`config.mk`:
```
export PLATFORM = asap7
export DESIGN_NAME = count_monitor
export DESIGN_NICKNAME = d
export VERILOG_FILES = /design/src/rtl/count_monitor_pkg.sv /design/src/rtl/count_monitor_evt_fifo.sv /design/src/rtl/count_monitor.sv
export SDC_FILE = /design/constraint.sdc
export NUM_CORES = 1
export LEC_CHECK = 0
export BUFFER_PORTS_ARGS = -buffer_cell BUFx2_ASAP7_75t_R
export CAP_MARGIN = 25
export CELL_PAD_IN_SITES_DETAIL_PLACEMENT = 1
export CELL_PAD_IN_SITES_GLOBAL_PLACEMENT = 2
export CORE_MARGIN = 3
export CORE_UTILIZATION = 40
export CORNER = BC
export DETAILED_ROUTE_END_ITERATION = 10
export HOLD_SLACK_MARGIN = 2.0
export PLACE_DENSITY_LB_ADDON = 0.1
export SLEW_MARGIN = 40
export SYNTH_ARGS = -nofsm -noshare
export SYNTH_HDL_FRONTEND = slang
export SYNTH_SLANG_ARGS = --single-unit
export TNS_END_PERCENT = 50
```
`constraint.sdc`:
```
# times in ps, capacitances in fF
create_clock -name clk -period 385 [get_ports clk]
set_input_delay 77 -clock clk [delete_from_list [all_inputs] [get_ports clk]]
set_output_delay 77 -clock clk [all_outputs]
set_load 0.5 [all_outputs]
```
`src/rtl/count_monitor_pkg.sv`:
```
// Shared event codes, default widths and the event entry layout for count_monitor.
package count_monitor_pkg;

   // Event type codes carried in the entry type field (00 never leaves the FIFO)
   localparam logic [1:0] EVT_NONE  = 2'b00;
   localparam logic [1:0] EVT_WRAP  = 2'b01;
   localparam logic [1:0] EVT_JUMP  = 2'b10;
   localparam logic [1:0] EVT_MATCH = 2'b11;

   // Default counter width, matching the upstream 4-bit counter
   localparam int DEF_W = 4;

   // Event entry as stored in the FIFO for the default counter width
   typedef struct packed {
      logic [1:0]       etype;
      logic             match;
      logic [DEF_W-1:0] value;
   } evt_entry_t;

   // Type selection with JUMP taking priority over WRAP, MATCH-only last
   function automatic logic [1:0] evt_code(input logic jump, input logic wrap);
      if (jump)
         return EVT_JUMP;
      else if (wrap)
         return EVT_WRAP;
      else
         return EVT_MATCH;
   endfunction

endpackage

```
`src/rtl/count_monitor_evt_fifo.sv`:
```
// Synchronous show-ahead FIFO: the head entry is always visible on dout while not empty.
module evt_fifo #(
   parameter int WIDTH = 7,
   parameter int DEPTH = 4
) (
   input  logic             clk,
   input  logic             rst,
   input  logic             push,
   input  logic [WIDTH-1:0] din,
   input  logic             pop,
   output logic [WIDTH-1:0] dout,
   output logic             full,
   output logic             empty
);

   localparam int AW = $clog2(DEPTH);

   // Pointers carry one extra bit so full and empty can be told apart
   logic [AW:0]      wr_ptr_reg;
   logic [AW:0]      rd_ptr_reg;
   logic [WIDTH-1:0] mem [DEPTH];
   logic             do_push;
   logic             do_pop;

   assign empty = (wr_ptr_reg == rd_ptr_reg);
   assign full  = (wr_ptr_reg[AW] != rd_ptr_reg[AW]) &&
                  (wr_ptr_reg[AW-1:0] == rd_ptr_reg[AW-1:0]);

   // A pop frees a slot in the same cycle, so a push into a full FIFO is accepted then
   assign do_pop  = pop && !empty;
   assign do_push = push && (!full || do_pop);

   // Pointer update; reset discards all stored entries
   always_ff @(posedge clk) begin
      if (rst) begin
         wr_ptr_reg <= '0;
         rd_ptr_reg <= '0;
      end else begin
         if (do_push)
            wr_ptr_reg <= wr_ptr_reg + 1'b1;
         if (do_pop)
            rd_ptr_reg <= rd_ptr_reg + 1'b1;
      end
   end

   // Storage write; contents need no reset since the pointers gate visibility
   always_ff @(posedge clk) begin
      if (do_push)
         mem[wr_ptr_reg[AW-1:0]] <= din;
   end

   assign dout = mem[rd_ptr_reg[AW-1:0]];

endmodule

```
`src/rtl/count_monitor.sv`:
```
// Watches an up-counter, classifies each transition (wrap, jump, compare match)
// and queues the resulting events for a valid/ready consumer.
module count_monitor
   import count_monitor_pkg::*;
#(
   parameter int W     = DEF_W,
   parameter int DEPTH = 4,
   parameter int WC_W  = 8
) (
   input  logic            clk,
   input  logic            rst,
   input  logic [W-1:0]    cnt_in,
   input  logic            cmp_en,
   input  logic [W-1:0]    cmp_val,
   output logic            evt_valid,
   input  logic            evt_ready,
   output logic [1:0]      evt_type,
   output logic            evt_match,
   output logic [W-1:0]    evt_value,
   output logic            overflow,
   output logic [WC_W-1:0] wrap_count
);

   // Entry layout mirrors evt_entry_t but follows the configured counter width
   typedef struct packed {
      logic [1:0]   etype;
      logic         match;
      logic [W-1:0] value;
   } entry_t;

   localparam int          EW      = $bits(entry_t);
   localparam logic [W-1:0] CNT_MAX = '1;

   logic [W-1:0]    prev_reg;
   logic            prev_valid_reg;
   logic            overflow_reg;
   logic [WC_W-1:0] wrap_count_reg;

   logic            wrap_hit;
   logic            step_hit;
   logic            hold_hit;
   logic            jump_hit;
   logic            match_hit;
   logic            evt_push;
   entry_t          entry_in;
   entry_t          head;
   logic [EW-1:0]   head_bits;
   logic            fifo_full;
   logic            fifo_empty;
   logic            evt_pop;

   // Classify the incoming sample against the previous one (modulo 2^W)
   always_comb begin
      wrap_hit  = 1'b0;
      step_hit  = 1'b0;
      hold_hit  = 1'b0;
      jump_hit  = 1'b0;
      match_hit = cmp_en && (cnt_in == cmp_val) &&
                  (!prev_valid_reg || (cnt_in != prev_reg));
      if (prev_valid_reg) begin
         wrap_hit = (prev_reg == CNT_MAX) && (cnt_in == '0);
         step_hit = (prev_reg != CNT_MAX) && (cnt_in == W'(prev_reg + 1'b1));
         hold_hit = (cnt_in == prev_reg);
         jump_hit = !wrap_hit && !step_hit && !hold_hit;
      end
      evt_push       = jump_hit || wrap_hit || match_hit;
      entry_in.etype = evt_code(jump_hit, wrap_hit);
      entry_in.match = match_hit;
      entry_in.value = cnt_in;
   end

   assign evt_pop = !fifo_empty && evt_ready;

   evt_fifo #(
      .WIDTH(EW),
      .DEPTH(DEPTH)
   ) u_fifo (
      .clk  (clk),
      .rst  (rst),
      .push (evt_push),
      .din  (entry_in),
      .pop  (evt_pop),
      .dout (head_bits),
      .full (fifo_full),
      .empty(fifo_empty)
   );

   assign head = head_bits;

   // Head fields read as zero while the FIFO is empty
   always_comb begin
      evt_valid = !fifo_empty;
      evt_type  = EVT_NONE;
      evt_match = 1'b0;
      evt_value = '0;
      if (!fifo_empty) begin
         evt_type  = head.etype;
         evt_match = head.match;
         evt_value = head.value;
      end
   end

   // Previous-sample register, sticky overflow and saturating wrap counter
   always_ff @(posedge clk) begin
      if (rst) begin
         prev_reg       <= '0;
         prev_valid_reg <= 1'b0;
         overflow_reg   <= 1'b0;
         wrap_count_reg <= '0;
      end else begin
         prev_reg       <= cnt_in;
         prev_valid_reg <= 1'b1;
         if (evt_push && fifo_full && !evt_pop)
            overflow_reg <= 1'b1;
         if (wrap_hit && (wrap_count_reg != '1))
            wrap_count_reg <= wrap_count_reg + 1'b1;
      end
   end

   assign overflow   = overflow_reg;
   assign wrap_count = wrap_count_reg;

endmodule

```
==> results of run 1 <==
-- Yosys cell counts --
library cell	number
OA211x2	16
AOI211x1	1
OAI22x1	1
BUFx12f	1
XOR2x2	3
NOR2x1	11
OAI21x1	2
OR5x1	1
AO22x2	1
AO21x2	3
OR4x1	7
INVx1	41
OA22x2	1
AO21x1	18
BUFx3	1
OR3x1	7
AND3x1	23
AND4x1	4
OA21x2	14
DFFHQNx1	50
AND2x2	13
AO32x2	1
BUFx6f	6
AOI21x1	11
NAND2x2	3
NOR3x1	1
XNOR2x1	5
AND5x2	1
AO221x1	1
NAND2x1	21
BUFx2	8
XNOR2x2	10
OR2x2	4
-- layer usage --
metal / GRT usage (%) / routed length [µm] / vias up / share of wire, %
M3: 7.09 / 342 / 62 / 45
M6: 0 / 0 / 0 / 0
M2: 7.92 / 325 / 1277 / 43
M7: 0 / 0 / - / 0
M4: 2.04 / 64 / 18 / 8.5
M1: - / - / 999 / -
M5: 0.889 / 20 / 0 / 2.7
-- area by class of cell --
class                      instances  area [µm²]  area share (%)
timing repair buffer              29        2.13            5.20
multi-input combinational        184        19.6            47.9
clock buffer                       8       0.787            1.92
inverter                          41        1.79            4.38
tap                               70        2.04            4.99
sequential                        50        14.6            35.6
-- how the worst min path moves through the flow --
stage                                     startpoint                          to
after floorplan           u_fifo.mem[3][4]$_DFFE_PP_  u_fifo.mem[3][4]$_DFFE_PP_
after global placement    u_fifo.mem[0][3]$_DFFE_PP_  u_fifo.mem[0][3]$_DFFE_PP_
after detailed placement  u_fifo.mem[0][3]$_DFFE_PP_  u_fifo.mem[0][3]$_DFFE_PP_
after CTS                 u_fifo.mem[0][3]$_DFFE_PP_  u_fifo.mem[0][3]$_DFFE_PP_
after global routing      u_fifo.mem[0][3]$_DFFE_PP_  u_fifo.mem[0][3]$_DFFE_PP_
final                     u_fifo.mem[0][3]$_DFFE_PP_  u_fifo.mem[0][3]$_DFFE_PP_
-- power groups by stage --
stage	sequential [µW]	combinational (µW)	clock, µW
3_5_place_dp	339	219	0
5_1_grt	333	229	113
2_1_floorplan	329	193	0
4_1_cts	330	219	108
3_3_place_gp	338	217	0
6_report	330	215	107
-- worst max-delay path, cell delays in order, from the launching register on --
cell and delay, ps:
DFFHQNx1 102, NAND2x1 30, OA211x2 23, OA21x2 16, BUFx2 12
-- metrics by stage --
step / hold slack, ps / util [%] / instance area (µm²) / instances / total power (µW)
2_1_floorplan: 34.6 / - / 37.8 / 291 / 522
5_1_grt: 39.9 / 44.8 / 40.9 / 382 / 676
3_3_place_gp: 36.8 / 43.9 / 40.1 / 374 / 555
4_1_cts: 38.0 / 44.8 / 40.9 / 382 / 658
3_5_place_dp: 36.8 / 43.9 / 40.1 / 374 / 557
6_report: 37.7 / 44.8 / 40.9 / 382 / 651
-- cells in the final DEF (no fill, tap or decap), types with 2 or more instances in the layout --
cell	n
AND3x1	23
AND2x2	13
NAND2x2	3
AO21x1	18
NAND2x1	21
XNOR2x2	10
OA211x2	16
OAI21x1	2
XNOR2x1	5
DFFHQNx1	50
OA21x2	14
INVx1	41
BUFx2	34
NOR2x1	11
OR3x1	7
AND4x1	4
XOR2x2	3
OR2x2	4
AOI21x1	11
OR4x1	7
AO21x2	3
-- cells by family after synthesis --
group / synth area share (%)
flops: 38.6
buf+inv: 9.54
simple gates: 23.9
xor+xnor: 7.84
compound gates: 20.1
==> results.sh, run 1 <==
export IMPL_clkLatencyLatePin_ps=42
export IMPL_pwr_share_seq_pct=50.6
export IMPL_clock_sinks=50
export IMPL_reg2reg_to="u_fifo.mem[2][6]$_DFFE_PP_"
export IMPL_setup_viol=0
export IMPL_path_clk_slew_ps=31
export IMPL_seq_area_frac_synth_pct=38.6
export IMPL_layout_nets=323
export IMPL_period_minus_slack_ps=312
export IMPL_core_um2=91.3
export IMPL_grt_pass1_wl_um=1180
export IMPL_yosysTopAreaCellShare_pct=38.6
export IMPL_hold_buffers=0
export IMPL_grt_use_total_pct=3.69
export IMPL_post_drt_wl_per_cell_um=1.97
export IMPL_drtIter0Drc=47
export IMPL_crit_arrival_ps=235
export IMPL_synth_seq_cells=50
export IMPL_end_kind="output pin"
export IMPL_yosysUniqueCellTypes=33
export IMPL_synth_area_per_cell_um2=0.130
export IMPL_dr_pass1_iters=2
export IMPL_worstSetupStartpointType="flip-flop"
export IMPL_cts_made_buffers=5
export IMPL_grt_pass1_vias=2370
export IMPL_critPathRequiredTime_ps=308
export IMPL_ant_nets=0
export IMPL_io_buffers=28
export IMPL_via_per_inst=6.17
export IMPL_post_place_ws_ps=65.5
export IMPL_ctsResizeCount=0
export IMPL_fillerInstances=616
export IMPL_p_int_uw=458
export IMPL_die_height_um=15.7
export IMPL_dp_hpwl_um=592
export IMPL_fin_tns_setup_ps=0
export IMPL_skew_ps=3.98
export IMPL_cts_tree="done"
export IMPL_postCtsSetupRepairBufs=0
export IMPL_timing_fmax_mhz=3210
export IMPL_die_w_um=15.7
export IMPL_area_growth_syn_to_layout_pct=8.34
export IMPL_worstHoldPathCells=1
export IMPL_root_buffer="BUFx2"
export IMPL_n_antenna_cell=0
export IMPL_r2r_slack_ps=112
export IMPL_netlist_area_um2=37.8
export IMPL_fin_ws_ps=73.0
export IMPL_slew_headroom_pct=45.2
export IMPL_rsz0062_at_grt="false"
export IMPL_max_slew_worst_pin_slew_ps=175
export IMPL_grt_max_degree=29
export IMPL_rows=35
export IMPL_vias=2356
export IMPL_synth_top_area_cell="DFFHQNx1"
export IMPL_combPwrFrac_pct=33.0
export IMPL_cts_buffer_depth=2
export IMPL_crit_end="evt_value[3]"
export IMPL_ioPinCount=29
export IMPL_r2r_cells=7
export IMPL_hold_path_class="flip-flop to flip-flop"
export IMPL_critPathMaxFanout=28
export IMPL_grt_ovfl_total=0
export IMPL_switching_share_pct=29.7
export IMPL_htreeDepth=2
export IMPL_place_congestion=0.521
export IMPL_r2r_start="prev_reg[0]$_SDFF_PP0_"
export IMPL_p_leak_uw=0.0249
export IMPL_status="finished, final reports clean"
export IMPL_slew_violations=0
export IMPL_critical_path_class="flip-flop to output pin"
export IMPL_start_util_pct=41.3
export IMPL_power_frac_clock_pct=16.4
export IMPL_drc=0
export IMPL_largest_reg_flops=28
export IMPL_synth_warnings=1
export IMPL_min_period_over_period_pct=81.0
export IMPL_syn_inst=291
export IMPL_dieArea_um2=247
export IMPL_synth_top_cells_by_area="DFFHQNx1 (39%), AND3x1 (5.3%), OA211x2 (4.9%), NAND2x1 (4.9%), INVx1 (4.7%)"
export IMPL_hold_viol_final=0
export IMPL_drive_above_1_share_pct=34.3
export IMPL_ir_drop_mv=3.24
export IMPL_drv_cap=0
export IMPL_p_switching_uw=194
export IMPL_synth_nets=303
export IMPL_p_per_area_mw_per_mm2=15900
export IMPL_drt_total_wl_um=753
Note: power is estimated with default switching activity, not from simulation.
==> inputs of run 2 (changes only) <==
--- a/config.mk
+++ b/config.mk
@@ -5,12 +5,13 @@
 export SDC_FILE = /design/constraint.sdc
 export NUM_CORES = 1
 export LEC_CHECK = 0
+export ABC_AREA = 1
 export BUFFER_PORTS_ARGS = -buffer_cell BUFx2_ASAP7_75t_R
 export CAP_MARGIN = 25
 export CELL_PAD_IN_SITES_DETAIL_PLACEMENT = 1
 export CELL_PAD_IN_SITES_GLOBAL_PLACEMENT = 2
 export CORE_MARGIN = 3
-export CORE_UTILIZATION = 40
+export CORE_UTILIZATION = 36
 export CORNER = BC
 export DETAILED_ROUTE_END_ITERATION = 10
 export HOLD_SLACK_MARGIN = 2.0
==> constraint.sdc (replaced) <==
# times in ps, capacitances in fF
create_clock -name clk -period 280 [get_ports clk]
set_input_delay 56 -clock clk [delete_from_list [all_inputs] [get_ports clk]]
set_output_delay 56 -clock clk [all_outputs]
set_load 0.5 [all_outputs]
==> results.sh, run 2 <==
export IMPL_synth_top_area_cell="DFFHQNx1"
export IMPL_critical_path_class="flip-flop to output pin"
export IMPL_drive_above_1_share_pct=29.7
export IMPL_synth_nets=370
export IMPL_cts_buffer_depth=2
export IMPL_synth_seq_cells=50
export IMPL_p_leak_uw=0.0304
export IMPL_start_util_pct=37.8
export IMPL_skew_ps=2.83
export IMPL_drv_cap=0
export IMPL_max_slew_worst_pin_slew_ps=82.5
export IMPL_dieArea_um2=298
export IMPL_r2r_slack_ps=37
export IMPL_fin_ws_ps=12.7
export IMPL_hold_buffers=0
export IMPL_status="finished, final reports clean"
export IMPL_grt_max_degree=23
export IMPL_vias=2780
export IMPL_regArea_um2=14.6
export IMPL_wl_m4_um=61
export IMPL_htreeDepth=2
export IMPL_layout_nets=395
export IMPL_multi_input_area_um2=27.1
export IMPL_power_total_uw=926
export IMPL_crit_slowest_cell="DFFHQNx2"
export IMPL_place_congestion=0.507
export IMPL_cts_tree="done"
export IMPL_drtIter0Drc=25
export IMPL_area_growth_syn_to_layout_pct=9.62
export IMPL_r2r_start="prev_reg[1]$_SDFF_PP0_"
export IMPL_p_per_area_mw_per_mm2=18500
export IMPL_die_height_um=17.3
export IMPL_synthArstFlopShare_pct=0
export IMPL_largest_reg_flops=28
export IMPL_drc=0
export IMPL_grt_ovfl_total=0
export IMPL_yosysUniqueCellTypes=24
export IMPL_crit_arrival_ps=211
export IMPL_slew_violations=0
export IMPL_rsz0062_at_grt="false"
export IMPL_min_period_over_period_pct=95.5
export IMPL_postCtsSetupRepairBufs=0
export IMPL_timing_fmax_mhz=3740
export IMPL_ir_drop_mv=9.50
export IMPL_period_minus_slack_ps=267
export IMPL_synth_warnings=1
export IMPL_mostFrequentLayoutCell="DFFHQNx1"
export IMPL_slew_headroom_pct=74.2
export IMPL_path_clk_slew_ps=22
export IMPL_grt_pass1_wl_um=1400
export IMPL_post_place_ws_ps=24.4
export IMPL_clock_sinks=50
export IMPL_worstHoldPathCells=2
export IMPL_finish_utilization_pct=41.4
export IMPL_dr_pass1_iters=2
export IMPL_synth_area_per_cell_um2=0.127
export IMPL_drt_total_wl_um=872
export IMPL_cts_made_buffers=5
export IMPL_worstSetupStartpointType="flip-flop"
export IMPL_r2r_cells=10
export IMPL_n_antenna_cell=0
export IMPL_seq_area_frac_synth_pct=32.0
export IMPL_cpPeakStageDelay_ps=53
export IMPL_mostFrequentLayoutCells="DFFHQNx1 (49), INVx1 (46), NAND2x1 (40), OAI21x1 (36), NOR2x1 (34)"
export IMPL_via_per_inst=5.99
export IMPL_fin_cells=464
export IMPL_synth_most_common_cell="DFFHQNx1"
export IMPL_yosysTopAreaCellShare_pct=32.0
export IMPL_reg2reg_to="u_fifo.mem[1][4]$_DFFE_PP_"
export IMPL_post_drt_wl_per_cell_um=1.88
export IMPL_ant_nets=0
export IMPL_netlist_area_um2=45.6
export IMPL_synth_top_cells_by_area="DFFHQNx1 (32%), OAI21x1 (9.2%), NAND3x1 (7.7%), NAND2x1 (7.7%), NOR2x1 (6.5%)"
export IMPL_ioPinCount=29
export IMPL_rows=40
export IMPL_critPathMaxFanout=8
export IMPL_ys_flop_type="DFFHQNx1"
export IMPL_critPathRequiredTime_ps=224
export IMPL_wl_m2_um=381
export IMPL_grt_pass1_vias=2734
export IMPL_die_w_um=17.3
export IMPL_dp_cells=456
export IMPL_io_buffers=28
export IMPL_fin_tns_setup_ps=0
export IMPL_setup_viol=0
export IMPL_hold_path_class="input pin to flip-flop"
export IMPL_m3_length_um=394
export IMPL_end_kind="output pin"
export IMPL_core_um2=121
export IMPL_clkLatencyLatePin_ps=45
export IMPL_grt_use_total_pct=3.68
export IMPL_crit_start="u_fifo.wr_ptr_reg[0]$_SDFFE_PP0P_"
export IMPL_hold_viol_final=0
export IMPL_root_buffer="BUFx4"
export IMPL_cp_cell_sequence="XNOR2x2, NAND2x1, NOR2x1, INVx1, OA21x2, BUFx2"
export IMPL_synth_common_cells="DFFHQNx1 (50), INVx1 (46), NAND2x1 (40)"
export IMPL_fillerInstances=772
export IMPL_syn_inst=358
export IMPL_crit_end="evt_value[2]"
export IMPL_dp_hpwl_um=679
## run 2: cell types whose count changed after synthesis, moves of 6 or more
cell	delta
OAI21x1	+34
OA211x2	-15
AND3x1	-21
OA21x2	+11
NOR2x1	+23
NAND3x1	+22
XOR2x2	+6
OR3x1	-7
OR4x1	-7
AOI21x1	+11
NAND2x1	+19
## run 2: cells by family after synthesis
family | after synthesis | synth area share [%]
and+or+nand+nor | 126 | 29.5
AOI/OAI and AO/OA | 99 | 23.6
xor gates and xnor gates | 18 | 6.36
buffers and inverters | 65 | 8.63
DFF | 50 | 32.0
## run 2: critical path: cells and delay by family (launching register included)
| family | cells | cell delay, ps |
|---|---|---|
| AO/OA/AOI/OAI | 1 | 21 |
| AND/OR/NAND/NOR | 2 | 24 |
| flip-flops | 1 | 53 |
| buffers and inverters | 2 | 36 |
| XOR/XNOR | 1 | 29 |
## run 2: final cells by class
type	count	area share, %
inverters	47	4.14
clock buffers	7	1.95
well taps	80	4.67
clock inverters	1	0.146
repair buffers	36	5.72
flip-flops and latches	50	29.2
multi-input cells	243	54.2
## run 2: per-stage QoR
step,hold WS [ps],cell area (µm²)
after floorplan,33.4,45.6
after global placement,34.5,48.9
after detailed placement,34.7,48.9
after CTS,25.1,50.0
after global routing,25.5,50.0
final,27.0,50.0
## run 2: power by group
group / internal (µW) / switching, µW / leakage [µW]
Clock: 93.2 / 93.7 / 0.000886
Combinational: 145 / 171 / 0.0216
Sequential: 381 / 41.7 / 0.00793
Total: 619 / 307 / 0.0304
## run 2: per-layer routing
metal	vias up	part of all wire [%]	global-route usage, %
M5	2	3.9	1.42
M2	1503	44	8.14
M4	28	7.0	1.76
M6	2	0	0
M1	1185	-	-
M7	-	0	0
M3	60	45	6.67
## run 2: worst min-delay path by stage
stage,to,startpoint
floorplan,u_fifo.mem[3][1]$_DFFE_PP_,u_fifo.mem[3][1]$_DFFE_PP_
global placement,u_fifo.mem[3][1]$_DFFE_PP_,u_fifo.mem[3][1]$_DFFE_PP_
detailed placement,u_fifo.mem[3][1]$_DFFE_PP_,u_fifo.mem[3][1]$_DFFE_PP_
CTS,wrap_count[3]$_SDFFE_PP0P_,rst
global route,overflow$_SDFFE_PP0P_,rst
finish,wrap_count[3]$_SDFFE_PP0P_,rst
## run 2: timing repair
item / 4_1_cts / 5_1_grt
endpoints found under the setup margin: 0 / 7
resized for setup: 0 / 1
endpoints found under the hold margin: 0 / 0
==> inputs of run 3 (changes only) <==
--- a/config.mk
+++ b/config.mk
@@ -16,6 +16,7 @@
 export DETAILED_ROUTE_END_ITERATION = 10
 export HOLD_SLACK_MARGIN = 2.0
 export PLACE_DENSITY_LB_ADDON = 0.1
+export SETUP_SLACK_MARGIN = 50.0
 export SLEW_MARGIN = 40
 export SYNTH_ARGS = -nofsm -noshare
 export SYNTH_HDL_FRONTEND = slang
==> results.sh, run 3 (same netlist as run 2, synthesis figures left out) <==
export IMPL_dp_hpwl_um=707
export IMPL_r2r_cells=10
export IMPL_p_switching_uw=313
export IMPL_timing_fmax_mhz=4130
export IMPL_top_layer="M5"
export IMPL_slew_violations=0
export IMPL_grt_use_total_pct=3.70
export IMPL_htreeDepth=2
export IMPL_p_leak_uw=0.0327
export IMPL_pwr_share_seq_pct=44.3
export IMPL_clock_sinks=50
export IMPL_cts_tree="done"
export IMPL_area_growth_syn_to_layout_pct=14.2
export IMPL_ir_drop_mv=7.50
export IMPL_post_drt_wl_per_cell_um=1.89
export IMPL_slew_headroom_pct=73.2
export IMPL_status="finished, final reports clean"
export IMPL_p_int_uw=642
export IMPL_critPathRequiredTime_ps=224
export IMPL_die_w_um=17.3
export IMPL_vias=2836
export IMPL_m3_length_um=439
export IMPL_wl_m4_um=68
export IMPL_cts_made_buffers=5
export IMPL_hold_path_class="input pin to flip-flop"
export IMPL_drc=0
export IMPL_rows=40
export IMPL_setup_viol=0
export IMPL_dieArea_um2=298
export IMPL_largest_reg_flops=28
export IMPL_placed_area_um2=49.3
export IMPL_switching_share_pct=32.8
export IMPL_mostFrequentLayoutCells="DFFHQNx1 (45), INVx1 (44), NAND2x1 (38), OAI21x1 (36), NOR2x1 (33)"
export IMPL_cts_buffer_depth=2
export IMPL_post_place_ws_ps=25.5
export IMPL_n_antenna_cell=0
export IMPL_grt_pass1_wl_um=1420
export IMPL_design_area_um2=52.1
export IMPL_reg2reg_to="u_fifo.mem[1][6]$_DFFE_PP_"
export IMPL_grt_ovfl_total=0
export IMPL_critPathMaxFanout=8
export IMPL_fin_tns_setup_ps=0
export IMPL_p_per_area_mw_per_mm2=18300
export IMPL_start_util_pct=37.8
export IMPL_drv_cap=0
export IMPL_place_congestion=0.510
export IMPL_cpPeakStageDelay_ps=50
export IMPL_root_buffer="BUFx4"
export IMPL_critical_path_class="flip-flop to output pin"
export IMPL_max_slew_worst_pin_slew_ps=85.8
export IMPL_drtIter0Drc=35
export IMPL_wl_m2_um=364
export IMPL_skew_ps=2.53
export IMPL_r2r_slack_ps=56
export IMPL_period_minus_slack_ps=242
export IMPL_path_clk_slew_ps=20
export IMPL_power_frac_clock_pct=19.3
export IMPL_min_period_over_period_pct=86.4
export IMPL_r2r_start="prev_reg[0]$_SDFF_PP0_"
export IMPL_hold_viol_final=0
export IMPL_layout_nets=408
export IMPL_rsz0062_at_grt="true"
export IMPL_worstSetupStartpointType="flip-flop"
export IMPL_clkLatencyLatePin_ps=44
export IMPL_dr_pass1_iters=3
export IMPL_grt_pass1_vias=2803
export IMPL_io_buffers=28
export IMPL_core_um2=121
export IMPL_crit_start="u_fifo.rd_ptr_reg[2]$_SDFFE_PP0P_"
export IMPL_die_height_um=17.3
export IMPL_mostFrequentLayoutCell="DFFHQNx1"
export IMPL_combPwrFrac_pct=36.5
export IMPL_crit_end="evt_value[0]"
export IMPL_drive_above_1_share_pct=34.8
export IMPL_ant_nets=0
export IMPL_grt_max_degree=23
export IMPL_drt_total_wl_um=898
export IMPL_cp_cell_sequence="XOR2x2, NOR2x2, INVx3, OA21x2, BUFx3"
export IMPL_fin_ws_ps=38.0
export IMPL_end_kind="output pin"
export IMPL_ioPinCount=29
export IMPL_via_per_inst=5.96
export IMPL_power_total_uw=955
export IMPL_crit_arrival_ps=186
export IMPL_crit_slowest_cell="DFFHQNx1"
[run 3: cell count changes in the layout (fill, tap and decap cells not counted), sizes merged]
| cell | delta |
|---|---|
| BUF | +13 |
| INV | -1 |
[run 3: how the worst min path moves through the flow]
stage,from,endpoint,slack (ps),depth (start not counted)
after global routing,rst,wrap_count[3]$_SDFFE_PP0P_,25,2
after global placement,u_fifo.mem[3][0]$_DFFE_PP_,u_fifo.mem[3][0]$_DFFE_PP_,35,1
final,rst,wrap_count[3]$_SDFFE_PP0P_,27,2
after CTS,rst,wrap_count[3]$_SDFFE_PP0P_,24,2
after detailed placement,u_fifo.mem[3][0]$_DFFE_PP_,u_fifo.mem[3][0]$_DFFE_PP_,34,1
after floorplan,u_fifo.mem[3][1]$_DFFE_PP_,u_fifo.mem[3][1]$_DFFE_PP_,33,1
[run 3: critical path, delay by kind of cell (launching register included)]
kind | cells | cell delay [ps]
flops | 1 | 50
xor+xnor | 1 | 34
buf+inv | 2 | 23
compound gates | 1 | 19
simple gates | 1 | 12
[run 3: layout make-up]
class / count / area (µm²)
fillers: 772 / 68.7
flip-flops and latches: 50 / 14.7
multi-input cells: 243 / 27.6
repair buffers: 49 / 4.29
clock buffers: 7 / 1.02
well taps: 80 / 2.33
inverters: 47 / 2.11
[run 3: power groups by stage]
| stage | Sequential [µW] | Combinational (µW) | Clock [µW] |
|---|---|---|---|
| floorplan | 428 | 288 | 0 |
| global placement | 436 | 324 | 0 |
| detailed placement | 436 | 326 | 0 |
| CTS | 424 | 349 | 190 |
| global route | 427 | 369 | 196 |
| finish | 422 | 348 | 184 |
[run 3: what timing repair did]
item,in CTS,in global routing
setup buffers,8,3
resized for setup,15,7
pin swaps,4,6
hold buffers,0,0
setup endpoints to repair,35,29
[run 3: through the flow]
step                      hold slack, ps  util, %  std cells
after floorplan                     33.4        -        358
after global placement              34.5     40.8        458
after detailed placement            34.5     40.8        458
after CTS                           24.3     42.5        473
after global routing                24.9     43.1        476
final                               26.7     43.1        476
[run 3: per-layer routing]
metal,vias to the layer above,track usage [%]
M6,0,0
M2,1548,7.61
M3,66,7.32
M1,1206,-
M5,0,1.04
M7,-,0
M4,16,2.05
